==> src/rtl/traffic_display.sv <==
`default_nettype none
// ============================================================================
// Module      : traffic_display
// Description : Four-digit multiplexed common-anode seven-segment driver for
//               the two traffic-light countdowns. Digits 3..2 show road A and
//               digits 1..0 show road B. Both values are captured once per scan
//               frame so the display never tears. Leading zeros are blanked,
//               and a road's digits blink while its countdown is 1..BLINK_TH.
// Revision    : 1.0 - initial release
// ============================================================================
module traffic_display #(
    parameter int SCAN_DIV     = 50000,
    parameter int BLINK_FRAMES = 64,
    parameter int BLINK_TH     = 3
) (
    input  logic       CLK,
    input  logic       RST,
    input  logic [5:0] A_time,
    input  logic [5:0] B_time,
    output logic [3:0] an,
    output logic [7:0] seg
);

    localparam int c_CNT_W = (SCAN_DIV > 1) ? $clog2(SCAN_DIV) : 1;
    localparam int c_FRM_W = (BLINK_FRAMES > 1) ? $clog2(BLINK_FRAMES) : 1;

    logic [c_CNT_W-1:0] r_cnt;
    logic [1:0]         r_idx;
    logic [5:0]         r_snap_a;
    logic [5:0]         r_snap_b;
    logic [c_FRM_W-1:0] r_frm;
    logic               r_ph;

    logic               w_cnt_last;
    logic               w_frame_end;
    logic [3:0]         w_a_tens, w_a_units, w_b_tens, w_b_units;
    logic               w_blink_a, w_blink_b;
    logic [3:0]         w_an_nxt;
    logic [7:0]         w_seg_nxt;

    // Split a 0..63 value into tens and units with compares and one subtract.
    function automatic logic [7:0] f_bcd(input logic [5:0] v);
        logic [3:0] t;
        logic [5:0] sub;
        logic [5:0] u;
        if      (v >= 6'd60) begin t = 4'd6; sub = 6'd60; end
        else if (v >= 6'd50) begin t = 4'd5; sub = 6'd50; end
        else if (v >= 6'd40) begin t = 4'd4; sub = 6'd40; end
        else if (v >= 6'd30) begin t = 4'd3; sub = 6'd30; end
        else if (v >= 6'd20) begin t = 4'd2; sub = 6'd20; end
        else if (v >= 6'd10) begin t = 4'd1; sub = 6'd10; end
        else                 begin t = 4'd0; sub = 6'd0;  end
        u = v - sub;
        return {t, u[3:0]};
    endfunction

    // Segment pattern (dp always off) for one decimal digit.
    function automatic logic [7:0] f_seg(input logic [3:0] d);
        logic [7:0] p;
        case (d)
            4'd0:    p = 8'h3F;
            4'd1:    p = 8'h06;
            4'd2:    p = 8'h5B;
            4'd3:    p = 8'h4F;
            4'd4:    p = 8'h66;
            4'd5:    p = 8'h6D;
            4'd6:    p = 8'h7D;
            4'd7:    p = 8'h07;
            4'd8:    p = 8'h7F;
            4'd9:    p = 8'h6F;
            default: p = 8'h00;
        endcase
        return p;
    endfunction

    assign w_cnt_last  = (r_cnt == c_CNT_W'(SCAN_DIV - 1));
    assign w_frame_end = w_cnt_last && (r_idx == 2'd3);

    assign {w_a_tens, w_a_units} = f_bcd(r_snap_a);
    assign {w_b_tens, w_b_units} = f_bcd(r_snap_b);

    assign w_blink_a = r_ph && (r_snap_a != 6'd0) && (int'(r_snap_a) <= BLINK_TH);
    assign w_blink_b = r_ph && (r_snap_b != 6'd0) && (int'(r_snap_b) <= BLINK_TH);

    // Scan position: dwell SCAN_DIV cycles per digit, then move to the next.
    always_ff @(posedge CLK) begin
        if (RST) begin
            r_cnt <= '0;
            r_idx <= 2'd0;
        end else if (w_cnt_last) begin
            r_cnt <= '0;
            r_idx <= r_idx + 2'd1;
        end else begin
            r_cnt <= r_cnt + c_CNT_W'(1);
        end
    end

    // Frame-end snapshot plus frame counter driving the blink phase.
    always_ff @(posedge CLK) begin
        if (RST) begin
            r_snap_a <= 6'd0;
            r_snap_b <= 6'd0;
            r_frm    <= '0;
            r_ph     <= 1'b0;
        end else if (w_frame_end) begin
            r_snap_a <= A_time;
            r_snap_b <= B_time;
            if (r_frm == c_FRM_W'(BLINK_FRAMES - 1)) begin
                r_frm <= '0;
                r_ph  <= ~r_ph;
            end else begin
                r_frm <= r_frm + c_FRM_W'(1);
            end
        end
    end

    // Select the enable and pattern for the digit currently being scanned.
    always_comb begin
        w_an_nxt  = 4'b1111;
        w_seg_nxt = 8'h00;
        case (r_idx)
            2'd0: begin
                w_an_nxt  = 4'b0111;
                w_seg_nxt = (w_blink_a || w_a_tens == 4'd0) ? 8'h00 : f_seg(w_a_tens);
            end
            2'd1: begin
                w_an_nxt  = 4'b1011;
                w_seg_nxt = w_blink_a ? 8'h00 : f_seg(w_a_units);
            end
            2'd2: begin
                w_an_nxt  = 4'b1101;
                w_seg_nxt = (w_blink_b || w_b_tens == 4'd0) ? 8'h00 : f_seg(w_b_tens);
            end
            default: begin
                w_an_nxt  = 4'b1110;
                w_seg_nxt = w_blink_b ? 8'h00 : f_seg(w_b_units);
            end
        endcase
    end

    // Register enable and pattern together so they always switch on one edge.
    always_ff @(posedge CLK) begin
        if (RST) begin
            an  <= 4'b1111;
            seg <= 8'h00;
        end else begin
            an  <= w_an_nxt;
            seg <= w_seg_nxt;
        end
    end

endmodule
`default_nettype wire

==> config.mk <==
export PLATFORM = ihp-sg13g2
export DESIGN_NAME = traffic_display
export DESIGN_NICKNAME = d
export VERILOG_FILES = /design/src/rtl/traffic_display.sv
export SDC_FILE = /design/constraint.sdc
export NUM_CORES = 1
export LEC_CHECK = 0
export BUFFER_PORTS_ARGS = -buffer_cell sg13g2_buf_2
export CAP_MARGIN = 20
export CORE_UTILIZATION = 55
export DETAILED_ROUTE_END_ITERATION = 8
export PLACE_DENSITY = 0.71
export SYNTH_ARGS = -nofsm -noshare
export SYNTH_HDL_FRONTEND = slang
export SYNTH_SLANG_ARGS = --single-unit
==> constraint.sdc <==
create_clock -name CLK -period 1.4 [get_ports CLK]
set_input_delay 0.07 -clock CLK [delete_from_list [all_inputs] [get_ports CLK]]
set_output_delay 0.07 -clock CLK [all_outputs]
set_load 0.05 [all_outputs]
* After elaboration in Yosys (flattened, before gate mapping)
Memories as Yosys holds them, arrays and structs flattened.
Cells that the tools add are included.
** Cells by class
- Add/sub/neg operators :: 5
- $lt $le $gt $ge :: 14
- Equal/unequal tests :: 5
- Muxes and demuxes :: 31
- Bitwise operators :: 1
- Reductions and logical operators :: 14
** Operator list (number)
- $mux 4 :: 12
- $ge 6x6->1 const B :: 6
- $mux 8 :: 4
- $ge 6x5->1 const B :: 4
- $pmux 8 s3 :: 1
- $mux 3 :: 6
- $add 16x1->16 const B :: 1
- $eq 16x16->1 const B :: 1
- $ge 6x4->1 const B :: 2
- $le 6x2->1 const B :: 2
- $pmux 4 s3 :: 1
- $reduce_bool 6->1 :: 2
- $logic_not 4->1 :: 2
- $mux 2 :: 4
- $sub 4x4->4 :: 2
- $add 6x1->6 const B :: 1
- $eq 6x6->1 const B :: 1
- $mux 6 :: 1
- $logic_and 1x1->1 :: 5
- $eq 2x2->1 const B :: 2
- $add 2x1->2 const B :: 1
- $eq 2x1->1 const B :: 1
- $logic_not 2->1 :: 1
- $logic_or 1x1->1 :: 2
- 4 further kinds :: 5
** Storage, ports and cells
- Flip-flop bits (word level) :: 49
- Bits in read-only memories :: 448
- Bits of input ports :: 14
- Output and inout bits :: 12
- Word-level logic and storage cells :: 82
- Memories :: 4
** Memories
- (no name shown) :: words 16, bits a word 7, read ports 1, clocked after memory_dff 0, write ports 0, line 60 : case (d)
- (no name shown) :: words 16, bits a word 7, read ports 1, clocked after memory_dff 0, write ports 0, line 60
- (no name shown) :: words 16, bits a word 7, read ports 1, clocked after memory_dff 0, write ports 0, line 60
- (no name shown) :: words 16, bits a word 7, read ports 1, clocked after memory_dff 0, write ports 0, line 60

* Longest topological paths before layout
Gate-level depths: netlist of the first run.
- Depth after elaboration :: 11
- Mapped depth :: 9

* Worst setup path after synthesis of the first run
No wires, ideal clock.
- Path type :: register to register
- Start point :: register r_cnt[0]
- End point :: register r_snap_a[0]
- Library setup time :: 131 ps
- Arrival time :: 1145 ps
- Data required time :: 1269 ps
- Slack :: 124 ps
- Cell stages (with the launch flop) :: 9
- Buffers on the path :: 3
- Clock period less this slack :: 1276 ps
- Cells stage by stage :: dfrbpq_1 > buf_8 > and4_1 > buf_8 > nand3_1 > nor4_2 > buf_8 > nand2b_1 > a21oi_2
** Between the ends
- Longest elaborated chain between the ends :: 2
** RTL lines
- start: declaration :: line 27 : logic [c_CNT_W-1:0] r_cnt;
- start signal: assignment :: line 94 : r_cnt <= r_cnt + c_CNT_W'(1);
- $eq 16x16->1 :: line 76 : assign w_cnt_last = (r_cnt == c_CNT_W'(SCAN_DIV - 1));
- $logic_and 1x1->1 :: line 77 : assign w_frame_end = w_cnt_last && (r_idx == 2'd3);
- end signal: assignment :: line 106 : r_snap_a <= A_time;
- end: declaration :: line 29 : logic [5:0] r_snap_a;
Every way passes these cells.
A chain may end at the register's enable or synchronous reset.

* Worst setup path after layout of the first run
- Start point :: register r_cnt[1]
- End point :: register r_frm[0]
** Between the ends
- Longest elaborated chain between the ends :: 2
** RTL lines
- $eq 16x16->1 :: line 76
- $logic_and 1x1->1 :: line 77
- end signal: assignment :: line 112 : r_frm <= r_frm + c_FRM_W'(1);
- end: declaration :: line 31 : logic [c_FRM_W-1:0] r_frm;
Every way passes these cells.

==> impl_metrics.ini, run 1 <==
[placed_design]
dp_slack_ns = 0.0180
io_buffers = 24
hpwl_um = 8720
place.gp.congestion = 0.496
dp_cells = 516

[layout]
syn_to_final_growth_pct = 15.6
antenna-diode-count = 0
layout.cells.non_filler = 548
fin_util = 0.665
n_fill_cell = 543
num-nets-final = 564
drive_above_1_share = 0.133

[pwr]
power_leakage_uw = 0.259
comb_power_share = 0.033
vdd_drop_max_mv = 4.23
total_power_uw = 2460
p_sw_frac = 0.140
power.switching_uw = 346
p_clk_frac = 0.215
p_int_uw = 2120
power.density_mw_per_mm2 = 342
seq_power_share = 0.752

[sta]
max_freq_ghz = 0.751
fin_crit_ns = 1.33
finalSetupViolations = 0
slew_viol_final = 0
clock_skew_ns = 0.00548
drv_fanout = 0
rsz0062_at_grt = true
max_slew.worst_pin.slew_ns = 0.261
min_period_over_period = 0.952
slew_headroom = 0.896
fin_ws_ns = 0.0677
hold_violations = 0
hold_slack_ns = 0.0373

[run_status]
status = complete, no violations

[floorplan]
die_height_um = 141
dieArea_mm2 = 0.0200
die_width_um = 141
ios = 26
std_cell_rows = 27
tap-cell-count = 0
start_util = 0.575
core_mm2 = 0.0108

[grt]
grt_first_pass_wirelength_um = 18400
grt.overflow.total = 0
grt_start_max_net_pins = 9
antenna_found_initial = 0
grt_pass1_vias = 3168
grt_usage = 0.0792

[drt]
dr_wl_metal3_um = 4560
num_vias = 3245
drc = 0
drt_iter0_drc = 274
wl_per_cell_um = 20.8
vias_per_cell = 5.92
wl_metal2_um = 6230
first_pass_iters = 4
ant_nets = 0
wl_metal4_um = 608
drt-total-wl_um = 11400

[worst_setup_path]
cp.required_ns = 1.50
cp_slowest_cell = and4_2
worstSetupPathType = reg -> reg
path_max_fanout = 7
crit_arrival_ns = 1.44
path_cells = and4_2 > nand3_1 > nor4_2 > buf_4 > buf_2 > buf_1 > xnor2_1 > nor2_1
critPathLaunchType = register
crit_path_end_kind = register
max_stage_delay_ns = 0.23

[cts]
worstSkewPairLatency_ns = 0.23
cts_buffer_depth = 2
cts_tree = built
cts_root_buf = buf_4
cts_htree_levels = 3
clkSlewWorstSetupHoldPaths_ns = 0.04
clock_sinks = 48
cts_buffers = 9

[worst_hold_path]
hold_path_class = in -> reg

[synthesis]
synth-seq-cells = 48
syn_area_per_cell_um2 = 14.2
netlist_area_mm2 = 0.00623
yosys_warnings = 1
synth_seq_area_share = 0.378
synth.distinct_cells = 33
dominantRegCellSynth = dfrbpq_1
syn_inst = 439

[job]
maxCapViolations = 0
path summary, 6_finish.rpt:
kind	from	end	slack, ns	cells after the start
setup / recovery	r_cnt[1]$_SDFF_PP0_	r_frm[0]$_SDFFE_PP0P_	0.07	8
hold / removal	RST	r_frm[3]$_SDFFE_PP0P_	0.04	2
setup reg to reg	r_cnt[1]$_SDFF_PP0_	r_frm[0]$_SDFFE_PP0P_	0.07	8
hold reg to reg	r_cnt[0]$_SDFF_PP0_	r_cnt[0]$_SDFF_PP0_	0.30	1
power by group through the flow:
| stage | Clock [uW] | Sequential (uW) | Combinational (uW) |
|---|---|---|---|
| after CTS | 558 | 1850 | 77.0 |
| after global routing | 605 | 1850 | 90.4 |
| after detailed placement | 0 | 1880 | 58.3 |
| after floorplan | 0 | 1880 | 40.5 |
| after global placement | 0 | 1870 | 58.0 |
| final | 530 | 1850 | 81.6 |
final cells by class:
| type | count | area, um^2 | area share |
|---|---|---|---|
| multi-input combinational | 336 | 3430 | 0.476 |
| sequential | 48 | 2360 | 0.327 |
| timing repair buffer | 93 | 862 | 0.120 |
| tie | 49 | 356 | 0.0494 |
| clock buffer | 9 | 131 | 0.0181 |
| inverter | 13 | 70.8 | 0.00982 |
cell usage in the layout, fill, tap and decap left out, drive strengths merged:
master,count
nor3,8
nor4,9
nand2b,26
nand4,9
buf,90
xor2,20
tiehi,48
o21ai,26
nor2,55
mux2,4
a21o,3
a221oi,13
and2,8
inv,13
or2,7
nand3,13
dfrbpq,48
a22oi,12
and4,4
nand3b,5
a21oi,36
and3,4
tielo,1
or4,2
nand2,41
nor2b,16
dlygate4sd3,12
or3,4
xnor2,11
kinds of logic after synthesis:
family | share of synthesized area
compound gates | 0.158
xor+xnor | 0.0722
buf+inv | 0.0702
flops | 0.378
mux | 0.0117
other cells | 0.00233
simple gates | 0.308
cells in the mapped netlist, drive strengths merged, types with 11 or more instances:
cell type / instances / area [um^2]
nand3: 13 / 118
o21ai: 26 / 236
a221oi: 13 / 189
nand2: 41 / 341
inv: 13 / 70.8
xor2: 20 / 290
nand2b: 26 / 236
dfrbpq: 48 / 2350
nor2b: 16 / 145
nor2: 55 / 399
a22oi: 12 / 130
xnor2: 11 / 160
buf: 40 / 367
a21oi: 36 / 392
metrics by stage:
stage / TNS (ns) / area, um^2
2_1_floorplan: 0 / 6570
3_3_place_gp: 0 / 6770
3_5_place_dp: 0 / 6770
4_1_cts: 0 / 7080
5_1_grt: -0.0650 / 7200
6_report: 0 / 7200
metal layers:
metal | part of all wire | vias up | track usage
Metal4 | 0.053 | 3 | 0.00209
Metal3 | 0.40 | 97 | 0.116
Metal5 | 0.0021 | - | 0
Metal2 | 0.55 | 1441 | 0.210
Metal1 | - | 1704 | -
worst max-delay path, delay by kind of cell, from the launching register on:
family / cells / cell delay (ns)
DFF: 1 / 0.22
buffers and inverters: 3 / 0.31
and+or+nand+nor: 4 / 0.59
xor gates and xnor gates: 1 / 0.08
registers in the layout, summed over array words and instances (netlist names):
| register | cells |
|---|---|
| r_idx | 2 |
| an | 4 |
| r_snap_b | 6 |
| r_frm | 6 |
| r_snap_a | 6 |
| r_cnt | 16 |
| r_ph | 1 |
| seg | 7 |
timing repair:
item,4_1_cts,5_1_grt
setup buffers,0,11
hold endpoints to repair,11,1
resized for setup,0,9
setup endpoints to repair,0,17
hold buffers,11,1
No activity file was read; power rests on OpenSTA's default activity.
==> inputs of run 2 (changes only) <==
--- a/config.mk
+++ b/config.mk
@@ -6,7 +6,7 @@
 export NUM_CORES = 1
 export LEC_CHECK = 0
 export BUFFER_PORTS_ARGS = -buffer_cell sg13g2_buf_2
-export CAP_MARGIN = 20
+export CAP_MARGIN = 25
 export CORE_UTILIZATION = 55
 export DETAILED_ROUTE_END_ITERATION = 8
 export PLACE_DENSITY = 0.71
==> constraint.sdc (replaced) <==
create_clock -name CLK -period 1.5 [get_ports CLK]
set_input_delay 0.075 -clock CLK [delete_from_list [all_inputs] [get_ports CLK]]
set_output_delay 0.075 -clock CLK [all_outputs]
set_load 0.05 [all_outputs]
==> impl_metrics.ini, run 2 (synthesis results as in run 1) <==
[pwr]
comb_power_share = 0.033
p_int_uw = 1970
power_leakage_uw = 0.257
p_sw_frac = 0.142
power.density_mw_per_mm2 = 325
power.switching_uw = 327
vdd_drop_max_mv = 2.78
seq_power_share = 0.750
p_clk_frac = 0.217

[worst_setup_path]
path_max_fanout = 8
crit_arrival_ns = 1.48
max_stage_delay_ns = 0.24
crit_path_end_kind = register
cp_slowest_cell = dfrbpq_1
path_cells = and4_1 > nand3_1 > nor4_2 > buf_2 > buf_2 > nand2b_1 > a21oi_2
cp.required_ns = 1.61
critPathLaunchType = register
worstSetupPathType = reg -> reg
crit_top_cell = buf_2

[sta]
hold_slack_ns = 0.165
drv_fanout = 0
clock_skew_ns = 0.00530
slew_headroom = 0.897
slew_viol_final = 0
max_slew.worst_pin.slew_ns = 0.259
hold_violations = 0
fin_crit_ns = 1.37
rsz0062_at_grt = false
max_freq_ghz = 0.729
final.setup.tns_ns = 0
min_period_over_period = 0.915
finalSetupViolations = 0

[floorplan]
ios = 26
die_width_um = 141
dieArea_mm2 = 0.0200
std_cell_rows = 27
tap-cell-count = 0
die_height_um = 141
core_mm2 = 0.0108
start_util = 0.575

[layout]
largest_reg_flops = 16
num-nets-final = 551
syn_to_final_growth_pct = 13.6
antenna-diode-count = 0
final_common_cell = nor2_1
drive_above_1_share = 0.121
top_regs = r_cnt x16, seg x7
regMostFlops = r_cnt
layout.cells.non_filler = 535
fin_util = 0.654
final_cell_mix = 55 x nor2_1, 48 x dfrbpq_1, 48 x tiehi, 38 x buf_1, 30 x buf_2

[job]
maxCapViolations = 0

[cts]
cts_buffers = 9
cts_buffer_depth = 2
cts_root_buf = buf_4
clkSlewWorstSetupHoldPaths_ns = 0.05
cts_setup_buffers = 0
cts_tree = built
clock_sinks = 48
worstSkewPairLatency_ns = 0.23
cts-resized-gates = 0
cts_htree_levels = 3

[placed_design]
io_buffers = 24
hpwl_um = 8500
place.gp.congestion = 0.492
dp_cells = 514

[grt]
grt_pass1_vias = 3047
grt_first_pass_wirelength_um = 18100
use_metal3 = 0.115
metal4_usage = 0.00139
grt_start_max_net_pins = 9
busiest_layer = Metal2
antenna_found_initial = 0
grt_usage = 0.0781
grt.overflow.total = 0
grt_use_metal2 = 0.207

[drt]
drt-total-wl_um = 11000
ant_nets = 0
num_vias = 3169
drc = 0
wl_per_cell_um = 20.6
drt_iter0_drc = 267
first_pass_iters = 5
vias_per_cell = 5.92

[run_status]
status = complete, no violations

[worst_hold_path]
hold_path_class = in -> reg
-- run 2: changes by cell type in the layout (fill, tap and decap cells not counted), sizes merged --
cell / previous run / this run
buf: 90 / 77
-- run 2: critical path: cells and delay by family, from the launching register on --
kind / cells / cell delay [ns]
AOI/OAI and AO/OA: 1 / 0.06
buffers and inverters: 2 / 0.32
DFF: 1 / 0.24
and+or+nand+nor: 4 / 0.63
-- run 2: repair_timing --
| item | CTS | global route |
|---|---|---|
| hold endpoints to repair | 8 | 4 |
| setup endpoints to repair | 0 | 0 |
| hold buffers | 8 | 4 |
-- run 2: metrics by stage --
| stage | cell area (um^2) | setup WS [ns] | power, uW |
|---|---|---|---|
| finish | 7080 | 0.128 | 2300 |
| CTS | 7010 | 0.124 | 2310 |
| detailed placement | 6750 | 0.137 | 1800 |
| global placement | 6750 | 0.191 | 1800 |
| floorplan | 6570 | 0.224 | 1790 |
| global route | 7080 | 0.00207 | 2380 |
-- run 2: power by group through the flow --
stage          clock (uW)  sequential (uW)  combinational (uW)
6_report              500             1730                75.5
5_1_grt               568             1720                83.3
4_1_cts               520             1730                66.7
3_5_place_dp            0             1750                54.0
3_3_place_gp            0             1750                54.3
2_1_floorplan           0             1750                37.8
-- run 2: worst paths after layout --
path	from	endpoint	slack [ns]	depth (start not counted)
max	r_cnt[0]$_SDFF_PP0_	r_snap_a[3]$_SDFFE_PP0P_	0.13	7
min	RST	an[0]$_SDFF_PP1_	0.16	2
max reg2reg	r_cnt[0]$_SDFF_PP0_	r_snap_a[3]$_SDFFE_PP0P_	0.13	7
min reg2reg	r_cnt[0]$_SDFF_PP0_	r_cnt[0]$_SDFF_PP0_	0.33	1
-- run 2: cell type report --
type                       count  area, um^2
timing repair buffer          80         744
sequential                    48        2350
fill                         586        3750
tie                           49         356
clock buffer                   9         131
multi-input combinational    336        3430
inverter                      13        70.8
-- run 2: per-layer routing --
layer	wire length, um	vias to the layer above
Metal5	0	-
Metal4	529	0
Metal3	4470	113
Metal1	-	1674
Metal2	6020	1382
==> inputs of run 3 (changes only) <==
--- a/config.mk
+++ b/config.mk
@@ -7,6 +7,7 @@
 export LEC_CHECK = 0
 export BUFFER_PORTS_ARGS = -buffer_cell sg13g2_buf_2
 export CAP_MARGIN = 25
+export CORE_MARGIN = 18
 export CORE_UTILIZATION = 55
 export DETAILED_ROUTE_END_ITERATION = 8
 export PLACE_DENSITY = 0.71
==> impl_metrics.ini, run 3 (synthesis results as in run 1) <==
[grt]
grt_pass1_vias = 3156
grt_start_max_net_pins = 9
grt.overflow.total = 0
antenna_found_initial = 0
grt_usage = 0.0774
grt_first_pass_wirelength_um = 18100

[placed_design]
dp_slack_ns = 0.121
io_buffers = 24
place.gp.congestion = 0.466
hpwl_um = 8430

[sta]
min_period_over_period = 0.899
rsz0062_at_grt = false
slew_headroom = 0.886
drv_fanout = 0
hold_violations = 0
hold_slack_ns = 0.0192
slew_viol_final = 0
final.setup.tns_ns = 0
max_slew.worst_pin.slew_ns = 0.285
finalSetupViolations = 0
clock_skew_ns = 0.00515
fin_ws_ns = 0.151
fin_crit_ns = 1.35
max_freq_ghz = 0.741

[worst_setup_path]
crit_arrival_ns = 1.46
crit_family = simple AND/OR/NAND/NOR gates
cp.required_ns = 1.61
path_max_fanout = 7
cp_slowest_cell = dfrbpq_1
path_cells = and4_1 > nand3_1 > nor4_2 > buf_1 > buf_2 > nand2b_1 > a21oi_2
critPathLaunchType = register
crit_path_end_kind = register
crit_buf_inv = 2
worstSetupPathType = reg -> reg
max_stage_delay_ns = 0.24

[drt]
num_vias = 3135
drt_iter0_drc = 274
first_pass_iters = 5
dr_wl_metal3_um = 4450
wl_metal4_um = 561
vias_per_cell = 5.89
drt-total-wl_um = 10900
ant_nets = 0
drc = 0
wl_metal2_um = 5860
wl_per_cell_um = 20.4

[layout]
regMostFlops = r_cnt
final_common_cell = nor2_1
n_fill_cell = 580
drive_above_1_share = 0.126
antenna-diode-count = 0
largest_reg_flops = 16
top_regs = r_cnt x16, seg x7
num-nets-final = 548
syn_to_final_growth_pct = 13.3
final_cell_mix = 55 x nor2_1, 48 x dfrbpq_1, 48 x tiehi, 35 x buf_1, 31 x buf_2

[pwr]
vdd_drop_max_mv = 5.00
p_sw_frac = 0.140
total_power_uw = 2290
p_int_uw = 1970
power.switching_uw = 321
comb_power_share = 0.031
p_clk_frac = 0.216
power_leakage_uw = 0.264
seq_power_share = 0.753
power.density_mw_per_mm2 = 325

[floorplan]
die_width_um = 142
start_util = 0.575
ios = 26
std_cell_rows = 27
die_height_um = 142
dieArea_mm2 = 0.0203
core_mm2 = 0.0108
tap-cell-count = 0

[run_status]
status = complete, no violations

[cts]
cts_htree_levels = 3
cts_root_buf = buf_4
cts_tree = built
cts_buffer_depth = 2
clkSlewWorstSetupHoldPaths_ns = 0.05
cts_buffers = 9
worstSkewPairLatency_ns = 0.23
clock_sinks = 48
cts_setup_buffers = 0

[job]
maxCapViolations = 0

[worst_hold_path]
hold_path_class = in -> reg
run 3: changes by cell type in the layout (fill, tap and decap cells not counted):
cell / delta
buf_1: -3
buf_8: +1
dlygate4sd3_1: -2
buf_2: +1
run 3: final timing paths:
path | to | cells past startpoint | from | slack, ns
hold reg to reg | r_cnt[9]$_SDFF_PP0_ | 2 | r_cnt[9]$_SDFF_PP0_ | 0.33
hold / removal | r_snap_a[3]$_SDFFE_PP0P_ | 3 | A_time[3] | 0.02
setup reg to reg | r_snap_b[3]$_SDFFE_PP0P_ | 7 | r_cnt[0]$_SDFF_PP0_ | 0.15
setup / recovery | r_snap_b[3]$_SDFFE_PP0P_ | 7 | r_cnt[0]$_SDFF_PP0_ | 0.15
run 3: repair_timing:
action                                  4_1_cts  5_1_grt
resized for setup                             0        1
hold endpoints to repair                      4        6
endpoints found under the setup margin        0        2
hold buffers                                  4        6
run 3: stage by stage:
| stage | std cells | instance area [um^2] | util |
|---|---|---|---|
| after detailed placement | 513 | 6760 | 0.624 |
| after global placement | 513 | 6760 | 0.624 |
| final | 532 | 7060 | 0.652 |
| after floorplan | 486 | 6570 | - |
| after CTS | 526 | 6960 | 0.643 |
| after global routing | 532 | 7060 | 0.652 |
run 3: per-layer routing:
layer | part of all wire | track usage | vias to the layer above
Metal4 | 0.052 | 0.00323 | 0
Metal5 | 0 | 0 | -
Metal1 | - | - | 1677
Metal3 | 0.41 | 0.112 | 86
Metal2 | 0.54 | 0.205 | 1372
run 3: power by group through the flow:
| stage | Clock (uW) | Combinational [uW] | Sequential [uW] |
|---|---|---|---|
| 2_1_floorplan | 0 | 37.8 | 1750 |
| 3_3_place_gp | 0 | 53.7 | 1750 |
| 3_5_place_dp | 0 | 53.4 | 1750 |
| 4_1_cts | 518 | 60.0 | 1730 |
| 5_1_grt | 569 | 80.0 | 1720 |
| 6_report | 495 | 71.9 | 1730 |
run 3: area by class of cell:
class | count | area (um^2) | area share
multi-input cells | 336 | 3430 | 0.485
flip-flops and latches | 48 | 2350 | 0.333
repair buffers | 77 | 722 | 0.102
tie cells | 49 | 356 | 0.0504
clock buffers | 9 | 131 | 0.0185
inverters | 13 | 70.8 | 0.0100
run 3: worst register-to-register path, delay by kind of cell, from the launching register on:
| kind | cells | stage delay, ns |
|---|---|---|
| and+or+nand+nor | 4 | 0.62 |
| buffers and inverters | 2 | 0.32 |
| DFF | 1 | 0.24 |
| AOI/OAI and AO/OA | 1 | 0.05 |
